`config.mk`:
```
export PLATFORM = asap7
export DESIGN_NAME = ase_mmio_responder
export DESIGN_NICKNAME = d
export VERILOG_FILES = /design/src/rtl/ase_mmio_responder.sv
export SDC_FILE = /design/constraint.sdc
export NUM_CORES = 2
export LEC_CHECK = 0
export BUFFER_PORTS_ARGS = -buffer_cell BUFx2_ASAP7_75t_R
export CORE_ASPECT_RATIO = 1.5
export CORE_UTILIZATION = 50
export CORNER = TC
export DETAILED_ROUTE_END_ITERATION = 8
export PLACE_DENSITY = 0.74
export SYNTH_ARGS = -nofsm -noshare
export SYNTH_HDL_FRONTEND = slang
export SYNTH_SLANG_ARGS = --single-unit
```
`constraint.sdc`:
```
# times in ps, capacitances in fF
create_clock -name clk -period 476 [get_ports clk]
set_input_delay 23.8 -clock clk [delete_from_list [all_inputs] [get_ports clk]]
set_output_delay 23.8 -clock clk [all_outputs]
set_load 3 [all_outputs]
```
`src/rtl/ase_mmio_responder.sv`:
```
// AFU-side CCI-P MMIO responder: decodes host MMIO writes/reads against a local
// 64-bit CSR file and returns read responses through a valid/ready queue.
module ase_mmio_responder #(
   parameter int          NUM_REGS  = 16,
   parameter int          RDQ_DEPTH = 4,
   parameter int          TIMEOUT   = 512,
   parameter logic [63:0] DEV_ID    = 64'h0
) (
   input  logic        clk,
   input  logic        rst_n,
   input  logic [27:0] cfg_hdr,
   input  logic        mmio_wr_valid,
   input  logic        mmio_rd_valid,
   input  logic [63:0] mmio_wrdata,
   output logic        rsp_valid,
   input  logic        rsp_ready,
   output logic [8:0]  rsp_tid,
   output logic [63:0] rsp_data,
   output logic [3:0]  err_flags,
   input  logic        err_clr
);

   localparam int REG_W = $clog2(NUM_REGS);
   localparam int PTR_W = (RDQ_DEPTH > 1) ? $clog2(RDQ_DEPTH) : 1;
   localparam int CNT_W = $clog2(RDQ_DEPTH + 1);
   localparam int AGE_W = $clog2(TIMEOUT + 1);

   typedef enum logic {IDLE = 1'b0, PRESENT = 1'b1} state_t;

   // ---------------- header decode ----------------
   logic [15:0]      idx;
   logic [1:0]       len;
   logic [8:0]       tid;
   logic [REG_W-1:0] sel;
   logic             unmapped;
   logic             unused_rsvd;

   assign idx         = cfg_hdr[27:12];
   assign len         = cfg_hdr[11:10];
   assign tid         = cfg_hdr[8:0];
   assign unused_rsvd = cfg_hdr[9];
   assign sel         = idx[REG_W:1];
   assign unmapped    = len[1] || (len[0] && idx[0]) ||
                        (32'(idx) >= 32'(2 * NUM_REGS));

   // ---------------- CSR file ----------------
   logic [63:0] csr [NUM_REGS];
   logic        wr_en;

   assign wr_en = mmio_wr_valid && !unmapped && (sel != '0);

   // NOTE: the CSR file is reset because software may read it before writing;
   // the response queue storage below is not, since it is only seen behind count.
   always_ff @(posedge clk or negedge rst_n) begin
      if (!rst_n) begin
         for (int i = 0; i < NUM_REGS; i++) csr[i] <= '0;
      end else if (wr_en) begin
         if (len[0])      csr[sel]        <= mmio_wrdata;
         else if (idx[0]) csr[sel][63:32] <= mmio_wrdata[31:0];
         else             csr[sel][31:0]  <= mmio_wrdata[31:0];
      end
   end

   logic [63:0] rd_word;
   logic [31:0] rd_half;
   logic [63:0] rd_data;

   // NOTE: every always_comb output gets a value on every path, so no latches.
   always_comb begin
      rd_word = (sel == '0) ? DEV_ID : csr[sel];
      rd_half = idx[0] ? rd_word[63:32] : rd_word[31:0];
      rd_data = '0;
      if (!unmapped) rd_data = len[0] ? rd_word : {rd_half, rd_half};
   end

   // ---------------- response queue ----------------
   logic [8:0]       q_tid  [RDQ_DEPTH];
   logic [63:0]      q_data [RDQ_DEPTH];
   logic [PTR_W-1:0] wr_ptr, rd_ptr;
   logic [CNT_W-1:0] count;
   logic             full, rd_req, push, pop, overflow;

   // A collision drops the read; a full queue only refuses when nothing leaves.
   assign full     = (count == CNT_W'(RDQ_DEPTH));
   assign pop      = rsp_valid && rsp_ready;
   assign rd_req   = mmio_rd_valid && !mmio_wr_valid;
   assign push     = rd_req && (!full || pop);
   assign overflow = rd_req && full && !pop;

   function automatic logic [PTR_W-1:0] ptr_inc(input logic [PTR_W-1:0] p);
      return (p == PTR_W'(RDQ_DEPTH - 1)) ? '0 : p + PTR_W'(1);
   endfunction

   always_ff @(posedge clk) begin
      if (push) begin
         q_tid[wr_ptr]  <= tid;
         q_data[wr_ptr] <= rd_data;
      end
   end

   // NOTE: sequential state uses non-blocking assignments only.
   always_ff @(posedge clk or negedge rst_n) begin
      if (!rst_n) begin
         wr_ptr <= '0;
         rd_ptr <= '0;
         count  <= '0;
      end else begin
         if (push) wr_ptr <= ptr_inc(wr_ptr);
         if (pop)  rd_ptr <= ptr_inc(rd_ptr);
         case ({push, pop})
            2'b10:   count <= count + CNT_W'(1);
            2'b01:   count <= count - CNT_W'(1);
            default: ;
         endcase
      end
   end

   // ---------------- output FSM ----------------
   state_t state, state_next;

   always_ff @(posedge clk or negedge rst_n) begin
      if (!rst_n) state <= IDLE;
      else        state <= state_next;
   end

   always_comb begin
      state_next = state;
      case (state)
         IDLE:    if (push) state_next = PRESENT;
         PRESENT: if (pop && !push && count == CNT_W'(1)) state_next = IDLE;
         default: state_next = IDLE;
      endcase
   end

   always_comb begin
      rsp_valid = (state == PRESENT);
      rsp_tid   = rsp_valid ? q_tid[rd_ptr]  : '0;
      rsp_data  = rsp_valid ? q_data[rd_ptr] : '0;
   end

   // ---------------- age counter and errors ----------------
   logic [AGE_W-1:0] age, age_next;
   logic             waiting, timeout_hit;
   logic [3:0]       err_set;

   assign waiting = rsp_valid && !rsp_ready;

   always_comb begin
      age_next = age;
      if (pop)                                     age_next = '0;
      else if (waiting && age != AGE_W'(TIMEOUT))  age_next = age + AGE_W'(1);
   end

   assign timeout_hit = waiting && (age_next == AGE_W'(TIMEOUT));
   assign err_set = {timeout_hit,
                     mmio_wr_valid && mmio_rd_valid,
                     overflow,
                     (mmio_wr_valid || mmio_rd_valid) && unmapped};

   always_ff @(posedge clk or negedge rst_n) begin
      if (!rst_n) begin
         age       <= '0;
         err_flags <= '0;
      end else begin
         age       <= age_next;
         err_flags <= (err_clr ? 4'b0 : err_flags) | err_set;
      end
   end

endmodule
```
* Word-level counts from Yosys, hierarchy flattened
Memory sizes are Yosys's and may differ from the RTL's.
Cells that the tools add are included.
** Operators by class
- $lt $le $gt $ge :: 3
- Eq/ne operators :: 8
- Multiplexer cells :: 30
- Add/subtract/negate cells :: 5
- Bitwise operators :: 3
- Reduce and logical (&&, ||, !) cells :: 29
** Operators with widths (count)
- $bwmux W1024 :: 3
- $mux W1024 :: 2
- $demux W64 S4 :: 3
- $mux W64 :: 8
- $bmux W64 S4 :: 1
- $mux W32 :: 2
- $mux W10 :: 2
- $ge A16 B6 Y1 const B :: 1
- $logic_and A1 B1 Y1 :: 16
- $add A10 B1 Y10 const B :: 1
- $eq A10 B10 Y1 const B :: 1
- $ne A10 B10 Y1 const B :: 1
- $mux W9 :: 1
- $eq A2 B2 Y1 const B :: 3
- $logic_not A1 Y1 :: 6
- $pmux W3 S2 :: 1
- $ge A5 B5 Y1 const B :: 1
- $lt A5 B1 Y1 const B :: 1
- $not A4 Y5 :: 1
- $add A2 B1 Y2 const B :: 2
- $logic_not A4 Y1 :: 1
- $logic_or A1 B1 Y1 :: 4
- $mux W2 :: 2
- $mux W4 :: 1
- other kinds (11) :: 13
** Storage, ports and cells
- Input port bits :: 98
- Bits in writable memories :: 292
- Logic and storage cells :: 102
- Register bits after elaboration :: 1046
- Output and inout bits :: 78
- Memories :: 2
** Memory list
- q_data :: words 4, bits a word 64, rd ports 1, clocked after memory_dff 0, write ports 1, line 78 : logic [63:0] q_data [RDQ_DEPTH];
- q_tid :: words 4, bits a word 9, rd ports 1, clocked after memory_dff 0, write ports 1, line 77 : logic [8:0] q_tid [RDQ_DEPTH];

* Depth between registers and ports, before layout
- Depth after elaboration :: 9
- Gate-level depth with buffers :: 10
- Mapped depth without buffers :: 6

* Worst setup path after synthesis
OpenSTA, ideal clock, no wires.
- Kind :: register to register
- Start point :: reg age[0]
- End point :: reg err_flags[3]
- Arrival :: 321.5 ps
- Path slack :: 126.2 ps
- Stages on the path, launching flop included :: 9
- Setup time :: 28.3 ps
- Buffers on the path :: 2
- Required time :: 447.7 ps
- Period minus slack after synthesis :: 349.8 ps
- Cells stage by stage :: DFFASRHQNx1 > BUFx3 > OR5x1 > OR5x1 > BUFx2 > OR4x1 > OA21x2 > OR4x1 > OAI22x1
** On the way
- Cells in the longest elaborated chain, start to end :: 7
- Elaborated cells between the ends (all ways) :: 8
- Those cells by class :: add/sub (1); eq/ne (2); mux (2); bitwise (1); reduce/logical (2)
** Ends and longest elaborated chain
- from (decl) :: line 142 : logic [AGE_W-1:0] age, age_next;
- from (signal assigned) :: line 165 : age <= age_next;
- parallel branches: the longest is 2 deep, another holds $add A10 B1 Y10
- $mux W10 (*) :: line 151 : else if (waiting && age != AGE_W'(TIMEOUT)) age_next = age + AGE_W'(1);
- $mux W10 (*) :: line 150 : if (pop) age_next = '0;
- $eq A10 B10 Y1 (*) :: line 154 : assign timeout_hit = waiting && (age_next == AGE_W'(TIMEOUT));
- $logic_and A1 B1 Y1 (*) :: line 154
- $or A4 B4 Y4 (*) :: line 166 : err_flags <= (err_clr ? 4'b0 : err_flags) | err_set;
- to (signal assigned) :: line 166
- to (decl) :: line 19 : output logic [3:0] err_flags,
Every way passes the cells marked *.
A chain may end at the register's enable or synchronous reset.

* Final worst setup path
- Start point :: reg rd_ptr[0]
- End point :: out rsp_data[28]
** On the way
- Cells in the longest elaborated chain, start to end :: 2
** Ends and longest elaborated chain
- from (decl) :: line 79 : logic [PTR_W-1:0] wr_ptr, rd_ptr;
- from (signal assigned) :: line 109 : if (pop) rd_ptr <= ptr_inc(rd_ptr);
- $mem_v2 Z4 W64
- $mux W64 :: line 138 : rsp_data = rsp_valid ? q_data[rd_ptr] : '0;
- to (decl) :: line 18 : output logic [63:0] rsp_data,
No other way between the ends.

==> qor.csv <==
metric;value;unit
cts_resized;0;
async_reset_ff_share;77.6;%
grt_pass1_wl;35.7;mm
arrival;435;ps
power_frac_clock;32.2;%
ir_drop;6900;uV
die_h;56.4;um
avgRoutedWirePerCell;2.89;um
cts_max_level;3;
final_util;54.6;%
die_area;0.00215;mm2
worstMarginPinSlew;307;ps
cts.clk_slew.worst_paths;18;ps
numCtsBuffers;67;
critPathLaunchType;register;
pwr-share-seq;41.4;%
initial_core_util;50.1;%
first_pass_iters;4;
whs;13.7;ps
fin_crit;459;ps
synth_top_cell_area_share;39.0;%
drtAntennaViolNets;0;
synth_cell_types;35;
grt_use_total;13.1;%
final-setup-viol-count;0;
fin_setup_tns;0;ps
fin_crit_sh;96.4;%
clkLatencyLatePin;103;ps
synth.largest_area_cell;DFFASRHQNx1;
postSynthAreaPerCell;0.144;um2
drt-initial-drc-count;2064;
worstSetupPathType;reg2out;
synth_seq_cells;1305;
postCtsHoldBufs;181;
post_cts.repair.setup_buffers;0;
ys.flop_type;DFFASRHQNx1;
num_antenna_cells;0;
cp_max_fo;125;
cp-startpoint;rd_ptr[0];
syn2layout_area_growth;8.81;%
max-slew-margin-rel;4.10;%
top_usage_layer;M2;
gp_congestion;0.590;
cts_tree;built;
synth.yosys.seq_area_share;47.6;%
clockBufferDepth;3;
leakage;929;nW
portBuffers;174;
timing.fmax;2180;MHz
hp-start;mmio_wrdata[26];
p_int;0.00595;W
grt-ovfl-total;0;
p_comb_share;26.4;%
die_x;38.2;um
cts.sinks;1305;
cp-end-kind;primary output;
p_sw;0.00258;W
run_status;complete, no violations;
fin_skew;13.9;ps
syn_area;985;um2
gr-usage-m4;3.22;%
vias;69100;
swShare;30.2;%
pin_count;176;
grt_pass1_vias;60000;
rows;201;
drt-total-wl;24.3;mm
synthTopCellsByArea;DFFASRHQNx1 39%, NAND2x1 14%, OA21x2 11%;
synth_warnings;1;
grt_use_m2;29.5;%
hold_class;in2reg;
cts_root_buffer;BUFx16f;
layout.cells.non_filler;8392;
grt_max_degree;132;
drc;0;
dp_cells;8092;
synthCells;6826;
worstPathRequired;452;ps
core;0.00196;mm2
cap_violations;0;
rsz0062_at_grt;false;
use_m3;29.0;%
power_density;7960;mW/mm2
finalHoldViolCount;0;
maxSlewViolCount;0;
drive_gt1_share;31.2;%
total_power;0.00853;W
viasPerCell;8.24;
fin_nets;7938;
reg2reg_from;count[0];
place_hpwl;15.4;mm
registers in the layout, indices dropped and copies added (netlist names):
register   count
age           10
count          3
csr          991
err_flags      4
q_data       256
q_tid         36
rd_ptr         2
rsp_valid      1
wr_ptr         2
worst max-delay path, stage by stage (launching register included):
cell	delay, ps
DFFASRHQNx1	78
BUFx10	46
OA211x2	81
OA21x2	28
BUFx2	25
placed cells by master (no fill, tap or decap), drive strengths merged, types with 248 or more instances in the layout:
| master | Yosys | layout |
|---|---|---|
| DFFHQN | 292 | 292 |
| OA21 | 1067 | 1067 |
| INV | 592 | 614 |
| TIEHI | 1 | 1013 |
| NOR2 | 287 | 287 |
| NAND2 | 1624 | 1624 |
| DFFASRHQN | 1013 | 1013 |
| AO221 | 248 | 248 |
| BUF | 621 | 650 |
| OA211 | 564 | 564 |
worst paths after layout:
| check | endpoint | slack [ps] | cells after the start |
|---|---|---|---|
| min in group asynchronous | csr[603] | 16 | 4 |
| worst min register to register | csr[976] | 50 | 1 |
| worst max-delay path | rsp_data[28] | 17 | 4 |
| max in group asynchronous | csr[944] | 333 | 5 |
| worst max register to register | q_data[0][9] | 54 | 7 |
| worst min-delay path | csr[858] | 14 | 4 |
cell usage after synthesis, drive strengths merged (2+ instances only):
cell type,n
AND2,63
AND3,63
AND4,4
AO21,110
AO22,33
AO221,248
AO32,5
AO33,22
AOI21,2
BUF,621
DFFASRHQN,1013
DFFHQN,292
INV,592
NAND2,1624
NOR2,287
OA21,1067
OA211,564
OA22,9
OA31,5
OA33,32
OAI21,7
OAI22,20
OR2,13
OR3,27
OR4,69
OR5,24
XNOR2,6
XOR2,2
cells by family (layout without fill, tap and decap cells):
group,count (synthesis),in the layout,synth area share (%)
and+or+nand+nor,2175,2175,19.5
buffers and inverters,1213,1264,8.38
other,1,1013,0.00444
xor gates and xnor gates,8,8,0.130
DFF,1305,1305,47.6
AOI/OAI and AO/OA,2124,2124,24.3
layout make-up:
| cell class | count | area [um2] |
|---|---|---|
| clock inverter | 22 | 2.14 |
| tap | 503 | 14.7 |
| sequential | 1305 | 469 |
| tie | 1013 | 44.3 |
| timing repair buffer | 554 | 48.7 |
| fill | 9621 | 892 |
| multi-input combinational | 4307 | 433 |
| inverter | 592 | 26.0 |
| clock buffer | 96 | 33.4 |
per-layer routing:
metal	part of all wire [%]	wire length [um]	vias to the layer above
M7	0	0	-
M2	32	7740	39500
M4	13	3230	338
M1	-	-	24100
M3	53	12800	5244
M5	2.0	485	6
M6	0.10	25	0
stage by stage:
step           cell area, um2  setup WS [ps]
2_1_floorplan            1030            126
3_3_place_gp             1020           42.4
3_5_place_dp             1020           36.4
4_1_cts                  1070           46.9
5_1_grt                  1070           24.3
6_report                 1070           17.3
power groups by stage:
stage          sequential, W  clock, W  combinational (W)
3_3_place_gp         0.00362         0            0.00218
4_1_cts              0.00354   0.00274            0.00224
6_report             0.00353   0.00274            0.00225
3_5_place_dp         0.00362         0            0.00220
2_1_floorplan        0.00360         0            0.00172
5_1_grt              0.00355   0.00283            0.00235
No activity file was read; power rests on OpenSTA's default activity.
